$ cat config.mk
export PLATFORM = asap7
export DESIGN_NAME = prbs31_burst_ctrl
export DESIGN_NICKNAME = d
export VERILOG_FILES = /design/src/rtl/prbs31_burst_ctrl.sv
export SDC_FILE = /design/constraint.sdc
export NUM_CORES = 1
export LEC_CHECK = 0
export BUFFER_PORTS_ARGS = -buffer_cell BUFx2_ASAP7_75t_R
export CAP_MARGIN = 20
export CORE_UTILIZATION = 56
export CORNER = BC
export DETAILED_ROUTE_END_ITERATION = 8
export PLACE_DENSITY = 0.79
export REMOVE_ABC_BUFFERS = 1
export SLEW_MARGIN = 20
export SYNTH_ARGS = -nofsm -noshare
export SYNTH_HDL_FRONTEND = slang
export SYNTH_SLANG_ARGS = --single-unit
$ cat constraint.sdc
# times in ps, capacitances in fF
create_clock -name clk -period 186 [get_ports clk]
set_input_delay 27.9 -clock clk [delete_from_list [all_inputs] [get_ports clk]]
set_output_delay 27.9 -clock clk [all_outputs]
set_load 1 [all_outputs]
$ cat src/rtl/prbs31_burst_ctrl.sv
`default_nettype none
// ============================================================================
//  Module      : prbs31_burst_ctrl
//  Description : Command-driven sequencer around a 32-bit parallel PRBS31
//                engine (x^31 + x^28 + 1, 32 bits per step). Byte commands
//                load a seed and launch bursts of 1..256 words. Each word is
//                streamed out little-endian as bytes over a valid/ready
//                handshake. Completion is reported with a one-cycle pulse.
//  Optional    : define PRBS_ERRINJ_EN to invert bit 0 of every ERR_PERIOD-th
//                output byte. Only the output is altered, not the sequence.
//  Ports       : clk        - single rising-edge clock
//                rst_n      - synchronous reset, active HIGH (legacy name)
//                cmd_valid  / cmd_ready  - command handshake
//                cmd_op     - 00 NOP, 01 LOAD_SEED_BYTE, 10 START, 11 NOP
//                cmd_data   - seed byte, or burst length minus one
//                abort      - terminate a running burst
//                out_data   / out_valid / out_ready - byte stream
//                busy       - burst in progress
//                done       - pulse on normal burst completion
//                seed_err   - pulse when a zero seed was replaced
//  Revision    : 1.0 - initial release
// ============================================================================
module prbs31_burst_ctrl #(
    parameter logic [31:0] SEED_DEFAULT = 32'h0000_0001,
    parameter int unsigned ERR_PERIOD   = 16
) (
    input  logic       clk,
    input  logic       rst_n,
    input  logic       cmd_valid,
    output logic       cmd_ready,
    input  logic [1:0] cmd_op,
    input  logic [7:0] cmd_data,
    input  logic       abort,
    output logic [7:0] out_data,
    output logic       out_valid,
    input  logic       out_ready,
    output logic       busy,
    output logic       done,
    output logic       seed_err
);

    localparam logic [1:0] c_OP_LOAD  = 2'b01;
    localparam logic [1:0] c_OP_START = 2'b10;

    typedef enum logic [0:0] {
        ST_IDLE = 1'b0,
        ST_RUN  = 1'b1
    } state_t;

    generate
        if (ERR_PERIOD < 1 || ERR_PERIOD > 255) begin : g_err_period_check
            $error("prbs31_burst_ctrl: ERR_PERIOD must be within 1..255");
        end
    endgenerate

    state_t      r_state;
    state_t      w_state_next;

    logic [31:0] r_seed_sr;
    logic [31:0] r_word;
    logic [7:0]  r_word_cnt;
    logic [1:0]  r_byte_idx;
    logic        r_done;
    logic        r_seed_err;

    logic        w_load;
    logic        w_start;
    logic        w_hs;
    logic        w_last_hs;
    logic        w_zero_seed;
    logic [31:0] w_commit;
    logic [7:0]  w_byte;

    // 32 serial PRBS31 shifts collapsed into one step. s[31] is outside the
    // 31-bit recurrence, so it never feeds the next state.
    function automatic logic [31:0] f_step(input logic [31:0] s);
        logic [31:0] n;
        n = '0;
        for (int i = 4; i < 32; i++) begin
            n[i] = s[i-1] ^ s[i-4];
        end
        n[3] = s[2] ^ s[30] ^ s[27];
        n[2] = s[1] ^ s[29] ^ s[26];
        n[1] = s[0] ^ s[28] ^ s[25];
        n[0] = s[30] ^ s[24];
        return n;
    endfunction

    always_comb begin
        w_state_next = r_state;
        w_load       = (r_state == ST_IDLE) && cmd_valid && (cmd_op == c_OP_LOAD);
        w_start      = (r_state == ST_IDLE) && cmd_valid && (cmd_op == c_OP_START);
        // An all-zero 31-bit state would lock the LFSR; bit 31 does not help.
        w_zero_seed  = (r_seed_sr[30:0] == 31'd0);
        w_commit     = w_zero_seed ? SEED_DEFAULT : r_seed_sr;
        w_hs         = (r_state == ST_RUN) && out_ready;
        w_last_hs    = w_hs && (r_byte_idx == 2'd3) && (r_word_cnt == 8'd0);

        case (r_state)
            ST_IDLE: if (w_start) w_state_next = ST_RUN;
            ST_RUN:  if (abort || w_last_hs) w_state_next = ST_IDLE;
            default: w_state_next = ST_IDLE;
        endcase

        case (r_byte_idx)
            2'd0:    w_byte = r_word[7:0];
            2'd1:    w_byte = r_word[15:8];
            2'd2:    w_byte = r_word[23:16];
            default: w_byte = r_word[31:24];
        endcase
    end

    always_ff @(posedge clk) begin
        if (rst_n) begin
            r_state <= ST_IDLE;
        end else begin
            r_state <= w_state_next;
        end
    end

    always_ff @(posedge clk) begin
        if (rst_n) begin
            r_seed_sr  <= SEED_DEFAULT;
            r_word     <= SEED_DEFAULT;
            r_word_cnt <= 8'd0;
            r_byte_idx <= 2'd0;
            r_done     <= 1'b0;
            r_seed_err <= 1'b0;
        end else begin
            r_done     <= 1'b0;
            r_seed_err <= 1'b0;

            if (w_load) begin
                r_seed_sr <= {r_seed_sr[23:0], cmd_data};
            end

            if (w_start) begin
                r_word     <= f_step(w_commit);
                r_word_cnt <= cmd_data;
                r_byte_idx <= 2'd0;
                r_seed_err <= w_zero_seed;
            end

            // Abort wins over a coincident final handshake: no done and the
            // seed register keeps its pre-burst value.
            if (w_hs && !abort) begin
                if (r_byte_idx != 2'd3) begin
                    r_byte_idx <= r_byte_idx + 2'd1;
                end else if (r_word_cnt != 8'd0) begin
                    r_byte_idx <= 2'd0;
                    r_word_cnt <= r_word_cnt - 8'd1;
                    r_word     <= f_step(r_word);
                end else begin
                    r_done    <= 1'b1;
                    // The last emitted word becomes the next seed, so a
                    // following START continues the sequence seamlessly.
                    r_seed_sr <= r_word;
                end
            end
        end
    end

`ifdef PRBS_ERRINJ_EN
    localparam logic [7:0] c_ERR_LAST = 8'(ERR_PERIOD - 1);

    logic [7:0] r_err_cnt;
    logic       w_err_hit;

    assign w_err_hit = (r_err_cnt == c_ERR_LAST);

    always_ff @(posedge clk) begin
        if (rst_n) begin
            r_err_cnt <= 8'd0;
        end else if (w_start) begin
            r_err_cnt <= 8'd0;
        end else if (w_hs) begin
            r_err_cnt <= w_err_hit ? 8'd0 : (r_err_cnt + 8'd1);
        end
    end

    assign out_data = (r_state == ST_RUN) ? (w_byte ^ {7'd0, w_err_hit}) : 8'd0;
`else
    assign out_data = (r_state == ST_RUN) ? w_byte : 8'd0;
`endif

    assign out_valid = (r_state == ST_RUN);
    assign busy      = (r_state == ST_RUN);
    assign cmd_ready = (r_state == ST_IDLE);
    assign done      = r_done;
    assign seed_err  = r_seed_err;

endmodule
`default_nettype wire

==> impl_metrics.env, run 1 <==
export IMPL_max_freq_mhz=4435
export IMPL_dp_slack_ps=4.023
export IMPL_first_pass_iters=4
export IMPL_hp_class="in -> reg"
export IMPL_m4_length_um=184
export IMPL_synth_simple_area_share_pct=16.71
export IMPL_port_buffers=27
export IMPL_max_stage_delay_ps=44
export IMPL_relSlewSlack_pct=75.60
export IMPL_min_period_ps=225.5
export IMPL_grt_pass1_wl_um=2463
export IMPL_critPathTopFamily="buffers and inverters"
export IMPL_combPwrFrac_pct=14.6
export IMPL_total_power_mw=1.281
export IMPL_finalHoldViolations=0
export IMPL_grt_pass1_vias=4766
export IMPL_grt_overflow_total=0
export IMPL_routed_top_layer="M5"
export IMPL_ys_ff_latch=76
export IMPL_synth_area_leaders="DFFHQNx1, XOR2x2, OA21x2"
export IMPL_yosysWarnings=1
export IMPL_synth_distinct_cells=31
export IMPL_status="finished with violations"
export IMPL_vias=5311
export IMPL_remaining_drc_errors=0
export IMPL_h_tree_depth=3
export IMPL_drt_iter0_markers=174
export IMPL_rr_startpoint="r_word_cnt[2]$_SDFF_PP0_"
export IMPL_crit_buf_inv=3
export IMPL_violations="negative setup slack"
export IMPL_setup_tns_ps=-305.0
export IMPL_synth_comb_area_leader="compound AO/OA/AOI/OAI gates"
export IMPL_synth_compound_area_share_pct=28.31
export IMPL_fin_nets=608
export IMPL_dieHeight_um=13.22
export IMPL_syn_area_um2=70.49
export IMPL_whs_ps=3.882
export IMPL_syn_instance_count=527
export IMPL_finalSetupViolCount=8
export IMPL_cts_sinks=76
export IMPL_clock_power_share_pct=35.9
export IMPL_seqPwrFrac_pct=49.5
export IMPL_crit_path_start_kind="flip-flop"
export IMPL_internal_power_mw=0.9427
export IMPL_slowest_stage="DFFHQNx1"
export IMPL_drt_m2_wl_um=572
export IMPL_dr_wl_m3_um=796
export IMPL_powerDensity_nw_per_um2=15950
export IMPL_synthXorXnorAreaFrac_pct=15.02
export IMPL_slew_violations=0
export IMPL_dp_hpwl_um=1163
export IMPL_clk_latency_ps=49
export IMPL_cp_end_kind="output port"
export IMPL_finClkSkew_ps=3.275
export IMPL_final_util_pct=64.95
export IMPL_diodes=0
export IMPL_wl_per_cell_um=2.357
export IMPL_numCtsBuffers=9
export IMPL_path_cells="BUFx6f > BUFx6f > NAND2x1 > OA211x2 > OA21x2 > BUFx2"
export IMPL_rows=41
export IMPL_critPathMaxFanout=20
export IMPL_startpoint="r_byte_idx[0]$_SDFF_PP0_"
export IMPL_syn_avg_cell_area_um2=0.1338
export IMPL_p_leak_nw=59.53
export IMPL_rsz0062_at_grt="yes"
export IMPL_cp_data_arrival_time_ps=198
export IMPL_clk_path_buf_depth=2
export IMPL_worstMarginPinSlew_ps=78.09
export IMPL_swShare_pct=26.43
export IMPL_cts_root_buffer="BUFx4"
export IMPL_synth_adder_area_share_pct=0
export IMPL_drt_total_wl_um=1603
export IMPL_start_util_pct=56.97
export IMPL_die_area_um2=174.7
export IMPL_worst_slack_ps=-39.49
export IMPL_power_switching_mw=0.3387
export IMPL_crit_path_frequent_cell="BUFx6f"
export IMPL_required_ps=158
export IMPL_ios=28
export IMPL_cap_violations=0
export IMPL_grt_max_degree=39
export IMPL_synth_top_area_cell="DFFHQNx1"
export IMPL_antenna_left=0
export IMPL_peakVddDrop_v=0.01174
export IMPL_yosysSeqAreaShare_pct=31.44
export IMPL_worstHoldStart="rst_n"
export IMPL_die_w_um=13.22
export IMPL_clk_pin_slew_worst_paths_ps=18
export IMPL_cts_tree="done"
export IMPL_viasPerCell=7.810
export IMPL_grtUsageTotal_pct=11.15
export IMPL_core_um2=123.7
export IMPL_gp_congestion=0.6149
export IMPL_finalCritPeriodShare_pct=121.2
export IMPL_area_delta_synth_final_pct=14.00
export IMPL_synth_top_area_share_pct=31.44
export IMPL_crit_type="reg -> out"
export IMPL_drive_gt1_share_pct=50.50
==> metrics by stage <==
step	cell area, um^2	cells
global placement	77.41	655
floorplan	65.67	471
detailed placement	77.41	655
CTS	80.06	679
finish	80.37	680
global route	80.37	680
==> layout make-up <==
type	count	area, um^2
Timing Repair Buffer	111	10.22
Tap cell	82	2.391
Multi-Input combinational cell	368	42.46
Inverter	27	1.254
Clock inverter	2	0.1458
Clock buffer	14	1.735
Sequential cell	76	22.16
Fill cell	631	43.38
==> state kept, by name, indices dropped and copies added, names as in the netlist <==
register	flops
seed_err	1
r_word_cnt	8
r_seed_sr	31
busy	1
r_word	32
done	1
r_byte_idx	2
==> per-layer routing <==
metal  track usage (%)  vias up
M7                   0        -
M6                   0        0
M5               3.866        0
M4               2.418       44
M3               22.39      405
M2               25.80     2867
M1                   -     1995
==> power groups by stage <==
stage	clock, mW	sequential [mW]	combinational [mW]
floorplan	0	0.664	0.114
global placement	0	0.658	0.179
detailed placement	0	0.658	0.180
CTS	0.458	0.635	0.185
global route	0.479	0.634	0.193
finish	0.460	0.634	0.187
==> timing repair <==
action	in CTS	in global routing
hold buffers	5	0
setup buffers	1	0
endpoints found under the setup margin	10	30
cloned	2	1
pin swaps	2	2
resized for setup	11	7
endpoints found under the hold margin	5	0
==> worst paths after layout <==
check	depth (start not counted)	slack [ps]	end
min reg2reg	2	51	r_word_cnt[3]$_SDFF_PP0_
max reg2reg	6	3	r_word[15]$_SDFF_PP0_
min	3	4	r_byte_idx[0]$_SDFF_PP0_
max	6	-39	out_data[2]
==> synth_stat cells <==
master / count
AND4x1: 10
OR2x2: 1
BUFx4f: 4
NAND2x1: 24
XNOR2x2: 7
INVx1: 27
AND5x1: 4
NOR2x2: 1
AOI21x1: 4
AO32x1: 38
BUFx2: 41
BUFx6f: 7
OA211x2: 20
DFFHQNx1: 76
AO21x2: 1
OR4x1: 2
OAI21x1: 1
AND5x2: 1
AND2x2: 3
AND3x1: 11
AND4x2: 1
OAI22x1: 24
XOR2x2: 59
AOI22x1: 4
OA21x2: 76
BUFx3: 4
OR3x1: 9
AO21x1: 4
AOI211x1: 1
AO221x1: 1
NOR2x1: 61
==> placed cells by master (no fill, tap or decap), drive strengths merged, types with 2 or more instances in the layout <==
master,n
OAI22,24
INV,29
NAND2,24
DFFHQN,76
OR3,9
AOI22,4
AND5,5
AND4,11
OA211,20
AO32,38
OA21,76
OR4,2
AOI21,4
NOR2,62
AND2,3
XOR2,59
AND3,11
XNOR2,7
BUF,125
AO21,5
==> tightest hold or removal path, delay by kind of cell <==
kind / cells / cell delay (ps)
AOI/OAI and AO/OA: 1 / 7
buffers and inverters: 2 / 28
==> logic make-up after synthesis <==
| family | after synthesis |
|---|---|
| flip-flops | 76 |
| XOR/XNOR | 66 |
| AND/OR/NAND/NOR | 128 |
| buffers and inverters | 83 |
| AO/OA/AOI/OAI | 174 |
Note: power is estimated with default switching activity, not from simulation.
==> run 2: changes to the inputs <==
- CELL_PAD_IN_SITES_DETAIL_PLACEMENT: unset -> 1
- CELL_PAD_IN_SITES_GLOBAL_PLACEMENT: unset -> 1
- CORE_UTILIZATION: 56 -> 45
- PLACE_DENSITY: 0.79 -> unset
- PLACE_DENSITY_LB_ADDON: unset -> 0.1
==> run 2 against run 1 <==
The flow still finishes with violations (negative setup slack). Sequential cell count did not move. Largest power group unchanged. Clock skew shrank 0.30 ps. Non-clock buffer count rose by 15. Maximum frequency is 0.49% lower. Setup slack got worse by 1.1 ps. Critical path type unchanged. Total power fell by 0.47%.
==> impl_metrics.env, run 2 (synthesized netlist as in run 1, its figures left out) <==
export IMPL_cap_violations=0
export IMPL_dp_hpwl_um=1394
export IMPL_diodes=0
export IMPL_cp_data_arrival_time_ps=199
export IMPL_top_register="r_word"
export IMPL_fin_nets=623
export IMPL_max_stage_delay_ps=42
export IMPL_grt_max_degree=35
export IMPL_max_freq_mhz=4413
export IMPL_multiInputGateArea_um2=42.69
export IMPL_start_util_pct=45.50
export IMPL_critPathMaxFanout=20
export IMPL_drt_iter0_markers=188
export IMPL_area_delta_synth_final_pct=16.69
export IMPL_clk_pin_slew_worst_paths_ps=19
export IMPL_cts_sinks=76
export IMPL_final_instance_count_excl_fill=705
export IMPL_finClkSkew_ps=2.977
export IMPL_powerDensity_nw_per_um2=15500
export IMPL_path_cells="BUFx3 > BUFx6f > NAND2x1 > OA211x2 > OA21x2 > BUFx2"
export IMPL_dp_slack_ps=-2.600
export IMPL_final_seq_area_um2=22.16
export IMPL_drt_total_wl_um=1873
export IMPL_cts_root_buffer="BUFx4"
export IMPL_wl_per_cell_um=2.657
export IMPL_cp_end_kind="output port"
export IMPL_dp_cells=674
export IMPL_reg_top3="r_word: 32 flops, r_seed_sr: 31 flops, r_word_cnt: 8 flops"
export IMPL_grtUsageTotal_pct=10.81
export IMPL_dpl_instance_area_um2=78.43
export IMPL_largest_register_ffs=32
export IMPL_crit_type="reg -> out"
export IMPL_rows=46
export IMPL_grt_pass1_vias=4897
export IMPL_min_period_ps=226.6
export IMPL_worstMarginPinSlew_ps=60.74
export IMPL_remaining_drc_errors=0
export IMPL_die_area_um2=210.7
export IMPL_cts_tree="done"
export IMPL_p_leak_nw=61.85
export IMPL_hp_class="in -> reg"
export IMPL_finalSetupViolCount=8
export IMPL_relSlewSlack_pct=81.02
export IMPL_drive_gt1_share_pct=52.04
export IMPL_dieHeight_um=14.52
export IMPL_gp_congestion=0.5804
export IMPL_worst_slack_ps=-40.59
export IMPL_final_util_pct=53.10
export IMPL_finalCritPeriodShare_pct=121.8
export IMPL_die_w_um=14.52
export IMPL_final_common_cell="BUFx3"
export IMPL_antenna_left=0
export IMPL_violations="negative setup slack"
export IMPL_h_tree_depth=3
export IMPL_numCtsBuffers=9
export IMPL_status="finished with violations"
export IMPL_mostFrequentLayoutCells="BUFx3, OA21x2, DFFHQNx1"
export IMPL_core_um2=154.9
export IMPL_viasPerCell=7.691
export IMPL_crit_path_start_kind="flip-flop"
export IMPL_required_ps=158
export IMPL_grt_pass1_wl_um=2775
export IMPL_grt_overflow_total=0
export IMPL_finalHoldViolations=0
export IMPL_peakVddDrop_v=0.003976
export IMPL_slew_violations=0
export IMPL_whs_ps=3.085
export IMPL_clk_path_buf_depth=2
export IMPL_finalInstanceArea_um2=82.26
export IMPL_port_buffers=27
export IMPL_slowest_stage="DFFHQNx1"
export IMPL_rsz0062_at_grt="yes"
export IMPL_clk_latency_ps=48
export IMPL_first_pass_iters=4
export IMPL_vias=5422
export IMPL_nFillCells=1025
export IMPL_ios=28
## run 2: changes by cell type in the layout (fill, tap and decap cells not counted), sizes merged
cell  previous run  this run
INV             29        30
BUF            125       139
## run 2: final timing paths
kind,slack (ps),end,cells past startpoint,startpoint
worst max-delay path,-41,out_data[4],6,r_byte_idx[0]$_SDFF_PP0_
worst min-delay path,3,r_byte_idx[0]$_SDFF_PP0_,3,rst_n
worst max register to register,2,r_seed_sr[18]$_SDFF_PP0_,7,r_byte_idx[0]$_SDFF_PP0_
worst min register to register,50,r_word_cnt[3]$_SDFF_PP0_,2,r_word_cnt[3]$_SDFF_PP0_
## run 2: metrics by stage
step                power (mW)  TNS [ps]
finish                   1.275    -313.9
global placement        0.8470    -3.094
floorplan               0.7778    -11131
CTS                      1.271    -305.6
detailed placement      0.8480    -11.88
global route             1.302    -360.7
## run 2: what timing repair did
action                                  CTS  global route
cloned                                    1             3
hold endpoints to repair                  5             0
endpoints found under the setup margin   14            50
resized for setup                        14            13
pin swaps                                 0             3
setup buffers                             1             5
hold buffers                              5             0
## run 2: layer usage
| metal | global-route usage (%) | vias up | wire [um] |
|---|---|---|---|
| M7 | 0 | - | 0 |
| M6 | 0 | 0 | 0 |
| M5 | 2.164 | 0 | 32 |
| M4 | 2.415 | 35 | 159 |
| M3 | 21.21 | 304 | 910 |
| M2 | 26.54 | 3058 | 771 |
| M1 | - | 2025 | - |
## run 2: report_power, final
group / internal [mW] / switching [mW] / total, mW
clock: 0.210 / 0.229 / 0.439
sequential: 0.626 / 0.00894 / 0.635
combinational: 0.0936 / 0.108 / 0.202
## run 2: critical path, delay by kind of cell (launching register included)
family	cells	cell delay, ps
buf+inv	3	51
compound gates	2	43
simple gates	1	8
flops	1	42
## run 2: final cells by class
cell class                      instances  area share (%)
Timing Repair Buffer                  126           14.27
Multi-Input combinational cell        368           51.90
Sequential cell                        76           26.94
Tap cell                               92           3.261
Clock buffer                           13           1.861
Inverter                               27           1.507
Clock inverter                          3          0.2659
